File: config.mk
export PLATFORM = ihp-sg13g2
export DESIGN_NAME = unrot_pipe
export DESIGN_NICKNAME = d
export VERILOG_FILES = /design/src/rtl/unrot_pipe.sv
export SDC_FILE = /design/constraint.sdc
export NUM_CORES = 2
export LEC_CHECK = 0
export BUFFER_PORTS_ARGS = -buffer_cell sg13g2_buf_4
export CAP_MARGIN = 20
export CELL_PAD_IN_SITES_DETAIL_PLACEMENT = 0
export CELL_PAD_IN_SITES_GLOBAL_PLACEMENT = 1
export CORE_AREA = 20 20 666 669
export DETAILED_ROUTE_END_ITERATION = 16
export DIE_AREA = 0 0 686 689
export PLACE_DENSITY_LB_ADDON = 0.1
export SYNTH_ARGS = -nofsm -noshare
export SYNTH_HDL_FRONTEND = slang
export SYNTH_SLANG_ARGS = --single-unit
File: constraint.sdc
create_clock -name clk -period 1.76 [get_ports clk]
set_clock_uncertainty 0.05 [all_clocks]
set_input_delay 0.088 -clock clk [delete_from_list [all_inputs] [get_ports clk]]
set_output_delay 0.088 -clock clk [all_outputs]
set_load 0.05 [all_outputs]
File: src/rtl/unrot_pipe.sv
// -----------------------------------------------------------------------------
// unrot_pipe
//
// Purpose:
//   Pipelined left barrel rotator. It undoes a right rotation by the same
//   amount, so rot followed by unrot_pipe with equal k is the identity.
//   out_bits[i] = in_bits[(i + k) mod N].
//
//   There is one register stage per shift stage, which keeps the rotation
//   network fast at large N. Stage j rotates left by N >> (j+1) when k[j] is
//   set. The still-unused k bits travel with the data. The pipeline has full
//   valid/ready backpressure, and bubbles collapse.
//
// Ports:
//   clk        single clock; all state updates on the rising edge
//   rst_n      asynchronous active-low reset; empties the pipeline
//   in_valid   input word and k are valid
//   in_ready   block accepts the input this cycle
//   in_bits    word to de-rotate; index 0 is the leftmost bit
//   in_k       rotate amount; k[0] weighs N/2, k[log2_N-1] weighs 1
//   out_valid  out_bits holds a result
//   out_ready  downstream accepts the result
//   out_bits   left-rotated word (last stage data register)
//   occupancy  number of words currently in flight (0..log2_N)
// -----------------------------------------------------------------------------
module unrot_pipe #(
   parameter int N      = 256,
   parameter int log2_N = 8
) (
   input  logic              clk,
   input  logic              rst_n,
   input  logic              in_valid,
   output logic              in_ready,
   input  logic [0:N-1]      in_bits,
   input  logic [0:log2_N-1] in_k,
   output logic              out_valid,
   input  logic              out_ready,
   output logic [0:N-1]      out_bits,
   output logic [log2_N:0]   occupancy
);

   localparam int L  = log2_N;
   // Stage j (j < L-1) keeps only the k bits that later stages still need:
   // in_k[j+1 .. L-1], which is L-1-j bits. These slices are packed
   // back to back, and the total is L*(L-1)/2 bits.
   localparam int KT = (L * (L - 1)) / 2;
   localparam logic [L:0] OCC_ONE = (L + 1)'(1);

   logic [0:L-1][0:N-1] data_reg;
   logic [0:L-1][0:N-1] data_next;
   logic [0:L-1][0:N-1] src_data;
   logic [0:L-1][0:N-1] rot_data;
   logic [0:L-1]        v_reg;
   logic [0:L-1]        v_next;
   logic [0:L-1]        src_v;
   logic [0:L-1]        src_kbit;
   logic [0:L-1]        adv;
   logic [0:L-1]        ld;
   logic [0:KT-1]       k_reg;
   logic [0:KT-1]       k_next;
   logic [L:0]          occ_reg;
   logic [L:0]          occ_next;
   logic                in_fire;
   logic                out_fire;

   genvar gi, bi;
   generate
      for (gi = 0; gi < L; gi++) begin : g_stage
         localparam int SHIFT = N >> (gi + 1);
         // OFF is the start of this stage's k slice. POFF is the start of the
         // previous stage's slice.
         localparam int OFF   = gi * (L - 1) - (gi * (gi - 1)) / 2;
         localparam int POFF  = (gi - 1) * (L - 1) - ((gi - 1) * (gi - 2)) / 2;

         if (gi == 0) begin : g_src
            assign src_data[gi] = in_bits;
            assign src_v[gi]    = in_valid;
            assign src_kbit[gi] = in_k[0];
         end else begin : g_src
            assign src_data[gi] = data_reg[gi-1];
            assign src_v[gi]    = v_reg[gi-1];
            // The first bit of the previous slice belongs to this stage.
            assign src_kbit[gi] = k_reg[POFF];
         end

         // Fixed left rotation by SHIFT: d[i] = src[(i + SHIFT) mod N].
         for (bi = 0; bi < N; bi++) begin : g_bit
            localparam int SRC_IDX = (bi + SHIFT) % N;
            assign rot_data[gi][bi] = src_data[gi][SRC_IDX];
         end

         // A stage can advance when it or any later stage has a bubble, or
         // when the output is being drained. This is the closed form of
         // adv[j] = !v[j] || adv[j+1]. It avoids a chained
         // self-referencing vector.
         assign adv[gi] = out_ready || !(&v_reg[gi:L-1]);
         assign ld[gi]  = adv[gi] && src_v[gi];

         assign v_next[gi]    = adv[gi] ? src_v[gi] : v_reg[gi];
         assign data_next[gi] = !ld[gi]      ? data_reg[gi] :
                                src_kbit[gi] ? rot_data[gi] : src_data[gi];

         // The last stage consumes its own k bit and stores none.
         if (gi < L - 1) begin : g_k
            localparam int W = L - 1 - gi;
            logic [0:W-1] k_rem;
            if (gi == 0) begin : g_rem
               assign k_rem = in_k[1:L-1];
            end else begin : g_rem
               assign k_rem = k_reg[POFF+1 +: W];
            end
            assign k_next[OFF +: W] = ld[gi] ? k_rem : k_reg[OFF +: W];
         end
      end
   endgenerate

   assign in_ready  = adv[0];
   assign out_valid = v_reg[L-1];
   assign out_bits  = data_reg[L-1];
   assign occupancy = occ_reg;

   assign in_fire  = in_valid && in_ready;
   assign out_fire = out_valid && out_ready;

   always_comb begin
      occ_next = occ_reg;
      if (in_fire && !out_fire) begin
         occ_next = occ_reg + OCC_ONE;
      end else if (!in_fire && out_fire) begin
         occ_next = occ_reg - OCC_ONE;
      end
   end

   always_ff @(posedge clk or negedge rst_n) begin
      if (!rst_n) begin
         data_reg <= '0;
         v_reg    <= '0;
         k_reg    <= '0;
         occ_reg  <= '0;
      end else begin
         data_reg <= data_next;
         v_reg    <= v_next;
         k_reg    <= k_next;
         occ_reg  <= occ_next;
      end
   end

endmodule
==> results.py <==
metrics = {
    "timing": {
        "slew_headroom_pct": 81.17,
        "setup_viol": 0,
        "hold_viol": 0,
        "max_freq_ghz": 0.6280,
        "fin_crit_ps": 1592,
        "drv_fanout": 1,
        "post-route-period-util_pct": 90.47,
        "tightest_slew_ps": 472.1,
        "fin_setup_tns_ps": 0,
        "slew_viol_final": 0,
    },
    "pwr": {
        "p_int_mw": 145.3,
        "power_mw": 203.2,
        "switching_power_mw": 57.92,
        "leakage_nw": 13860,
        "pwr-share-comb_pct": 26.9,
        "worst_ir_drop_vdd_mv": 15.35,
        "power_frac_seq_pct": 51.1,
        "clockPowerShare_pct": 22.0,
        "p_per_area_nw_per_um2": 915.9,
        "netSwitchingFraction_pct": 28.50,
    },
    "critical_path": {
        "crit_cells": 7,
        "cp_top_family": "simple AND/OR/NAND/NOR gates",
        "slowest_stage": "and4_2",
        "crit_path_end_kind": "register",
        "worstSetupStartpointType": "register",
        "crit_type": "register to register",
        "crit_fanout": 8,
        "critPathRequiredTime_ps": 2050,
        "worst-path-buf-inv": 3,
        "crit_chain": "and4_2, nand4_1, nand2_1, buf_8, buf_2, buf_1, mux2_1",
        "rr_worst_depth": 7,
        "cp.arrival_ps": 1890,
        "cp_slowest_stage_delay_ps": 240,
    },
    "finish": {
        "final_nets": 12144,
        "layout_commonest_cell": "dfrbpq_1",
        "multi_input_area_um2": 73230,
        "drive_above_1_share_pct": 10.58,
        "area_growth_pct": 18.59,
        "nFillCells": 21895,
        "largest_reg_flops": 1792,
        "final_cell_mix": "dfrbpq_1, a21oi_1, mux2_1",
        "regArea_um2": 102500,
    },
    "drt": {
        "viasPerCell": 6.323,
        "drc": 0,
        "ant_nets": 0,
        "wl_per_cell_um": 36.38,
        "via_count": 75206,
        "dr.pass1.iters": 5,
        "drt_iter0_markers": 3539,
        "routed_wl_um": 432700,
    },
    "global_routing": {
        "grt_usage_pct": 11.45,
        "use_metal3_pct": 21.48,
        "grt_antenna_before_repair": 10,
        "grt_overflow": 0,
        "top_usage_layer": "Metal2",
        "grt_pass1_wl_um": 626100,
        "gr-usage-metal4_pct": 0.8784,
        "grt_max_degree": 17,
        "first_global_vias": 79872,
        "metal2_usage_pct": 23.59,
    },
    "cts": {
        "h-tree-depth": 6,
        "cts_buffer_depth": 4,
        "clk_pin_slew_ps": 20,
        "numCtsBuffers": 343,
        "cts-root-buf": "buf_16",
        "tritoncts": "done",
        "clock_latency_ps": 470,
        "cts.sinks": 2093,
    },
    "die": {
        "taps": 0,
        "io_pins": 535,
        "start_util_pct": 45.09,
        "core_area_um2": 414900,
        "die_w_um": 686,
        "die_area_um2": 472700,
        "fp-row-count": 170,
        "die_h_um": 689,
    },
    "logic_synthesis": {
        "avgSynthCellArea_um2": 18.87,
        "syn_inst": 9913,
        "synth_cell_types": 29,
        "synth_seq_cells": 2093,
        "syn_nets": 10181,
        "synth.yosys.seq_area_share_pct": 54.81,
        "netlist_area_um2": 187100,
        "yosysWarnings": 1,
    },
    "place": {
        "routabilityCongestion": 0.5557,
        "portBuffers": 534,
        "dp_hpwl_um": 353600,
    },
    "hold_path": {
        "hold_path_class": "primary input to register",
        "whs_path_depth": 5,
    },
    "job": {
        "cap_violations": 0,
    },
    "run_status": {
        "outcome": "complete, but fails checks",
        "violations": "fanout limit",
    },
}
==> worst paths after layout <==
path	start	to	slack [ps]
setup / recovery	v_reg[6]	data_reg[1830]	170
hold / removal	in_k[0]	data_reg[1887]	170
setup reg to reg	v_reg[6]	data_reg[1830]	170
hold reg to reg	out_bits[217]	out_bits[217]	230
max in group asynchronous	rst_n	data_reg[1391]	610
min in group asynchronous	rst_n	k_reg[7]	310
==> per-layer routing <==
metal	wire length, µm	vias up	share of wire, %
Metal1	-	39403	-
Metal2	194000	34568	45
Metal3	223400	1211	52
Metal4	15330	24	3.5
Metal5	84	-	0.019
==> cell usage after synthesis <==
cell | count | area, µm²
nor3_1 | 2 | 18.14
a21oi_1 | 2054 | 18630
or2_1 | 1 | 9.072
nand2b_1 | 3 | 27.22
a22oi_1 | 3 | 32.55
nand2_2 | 1 | 10.89
a21o_1 | 2 | 25.40
buf_4 | 133 | 1931
o21ai_1 | 514 | 4663
xnor2_1 | 7 | 101.6
nand3b_1 | 2 | 25.40
or3_1 | 1 | 12.70
a221oi_1 | 4 | 58.06
nor2_1 | 773 | 5610
buf_8 | 89 | 2099
nor2b_1 | 1283 | 11640
dfrbpq_1 | 2093 | 102500
nor4_2 | 1 | 21.77
nand3_1 | 2 | 18.14
nand2_1 | 515 | 3738
and4_1 | 3 | 43.55
buf_1 | 613 | 4449
and3_1 | 4 | 50.80
and2_1 | 10 | 90.72
inv_1 | 7 | 38.10
nand4_1 | 2 | 21.77
buf_2 | 207 | 1878
buf_16 | 20 | 907.2
mux2_1 | 1564 | 28380
==> cells by family (layout without fill, tap and decap cells) <==
kind of cell	count (synthesis)	after routing	share of synthesized area (%)
simple gates	2603	2603	11.41
compound gates	2577	2577	12.52
flops	2093	2093	54.81
mux	1564	1564	15.17
buf+inv	1069	3049	6.042
xor+xnor	7	7	0.05432
other cells	0	1	0
==> layout make-up <==
| class | count | share of cell area [%] |
|---|---|---|
| Inverter | 7 | 0.01718 |
| Multi-Input combinational cell | 6751 | 33.01 |
| Sequential cell | 2093 | 46.22 |
| Antenna cell | 1 | 0.002454 |
| Timing Repair Buffer | 2680 | 13.36 |
| Clock buffer | 362 | 7.392 |
==> stage by stage <==
stage / worst slack [ps] / cell area, µm² / hold WS [ps] / instances / util [%]
floorplan: 170.0 / 187100 / 135.0 / 9913 / -
global placement: 102.9 / 198500 / 225.1 / 11096 / 47.84
detailed placement: -13.56 / 198600 / 224.7 / 11112 / 47.87
CTS: 23.10 / 221800 / 0.9019 / 11890 / 53.46
global route: -26.67 / 221800 / 50.82 / 11893 / 53.47
finish: 167.7 / 221800 / 173.4 / 11894 / 53.47
==> power groups by stage <==
stage / clock network (mW) / registers [mW] / logic, mW
global route: 46.6 / 106 / 60.3
global placement: 0 / 104 / 53.2
floorplan: 0 / 96.5 / 38.8
CTS: 44.9 / 104 / 55.0
detailed placement: 0 / 105 / 54.0
finish: 44.7 / 104 / 54.6
==> repair_timing <==
action / in CTS / in global routing
endpoints found under the setup margin: 19 / 235
setup buffers: 0 / 3
resized for setup: 3 / 8
hold buffers: 416 / 0
hold endpoints to repair: 297 / 0
pin swaps: 0 / 4
==> worst min-delay path, stage by stage <==
cell,delay [ps]
buf_4,90
buf_8,100
buf_2,120
mux2_1,130
mux2_1,100
(Power assumes the default switching activity.)
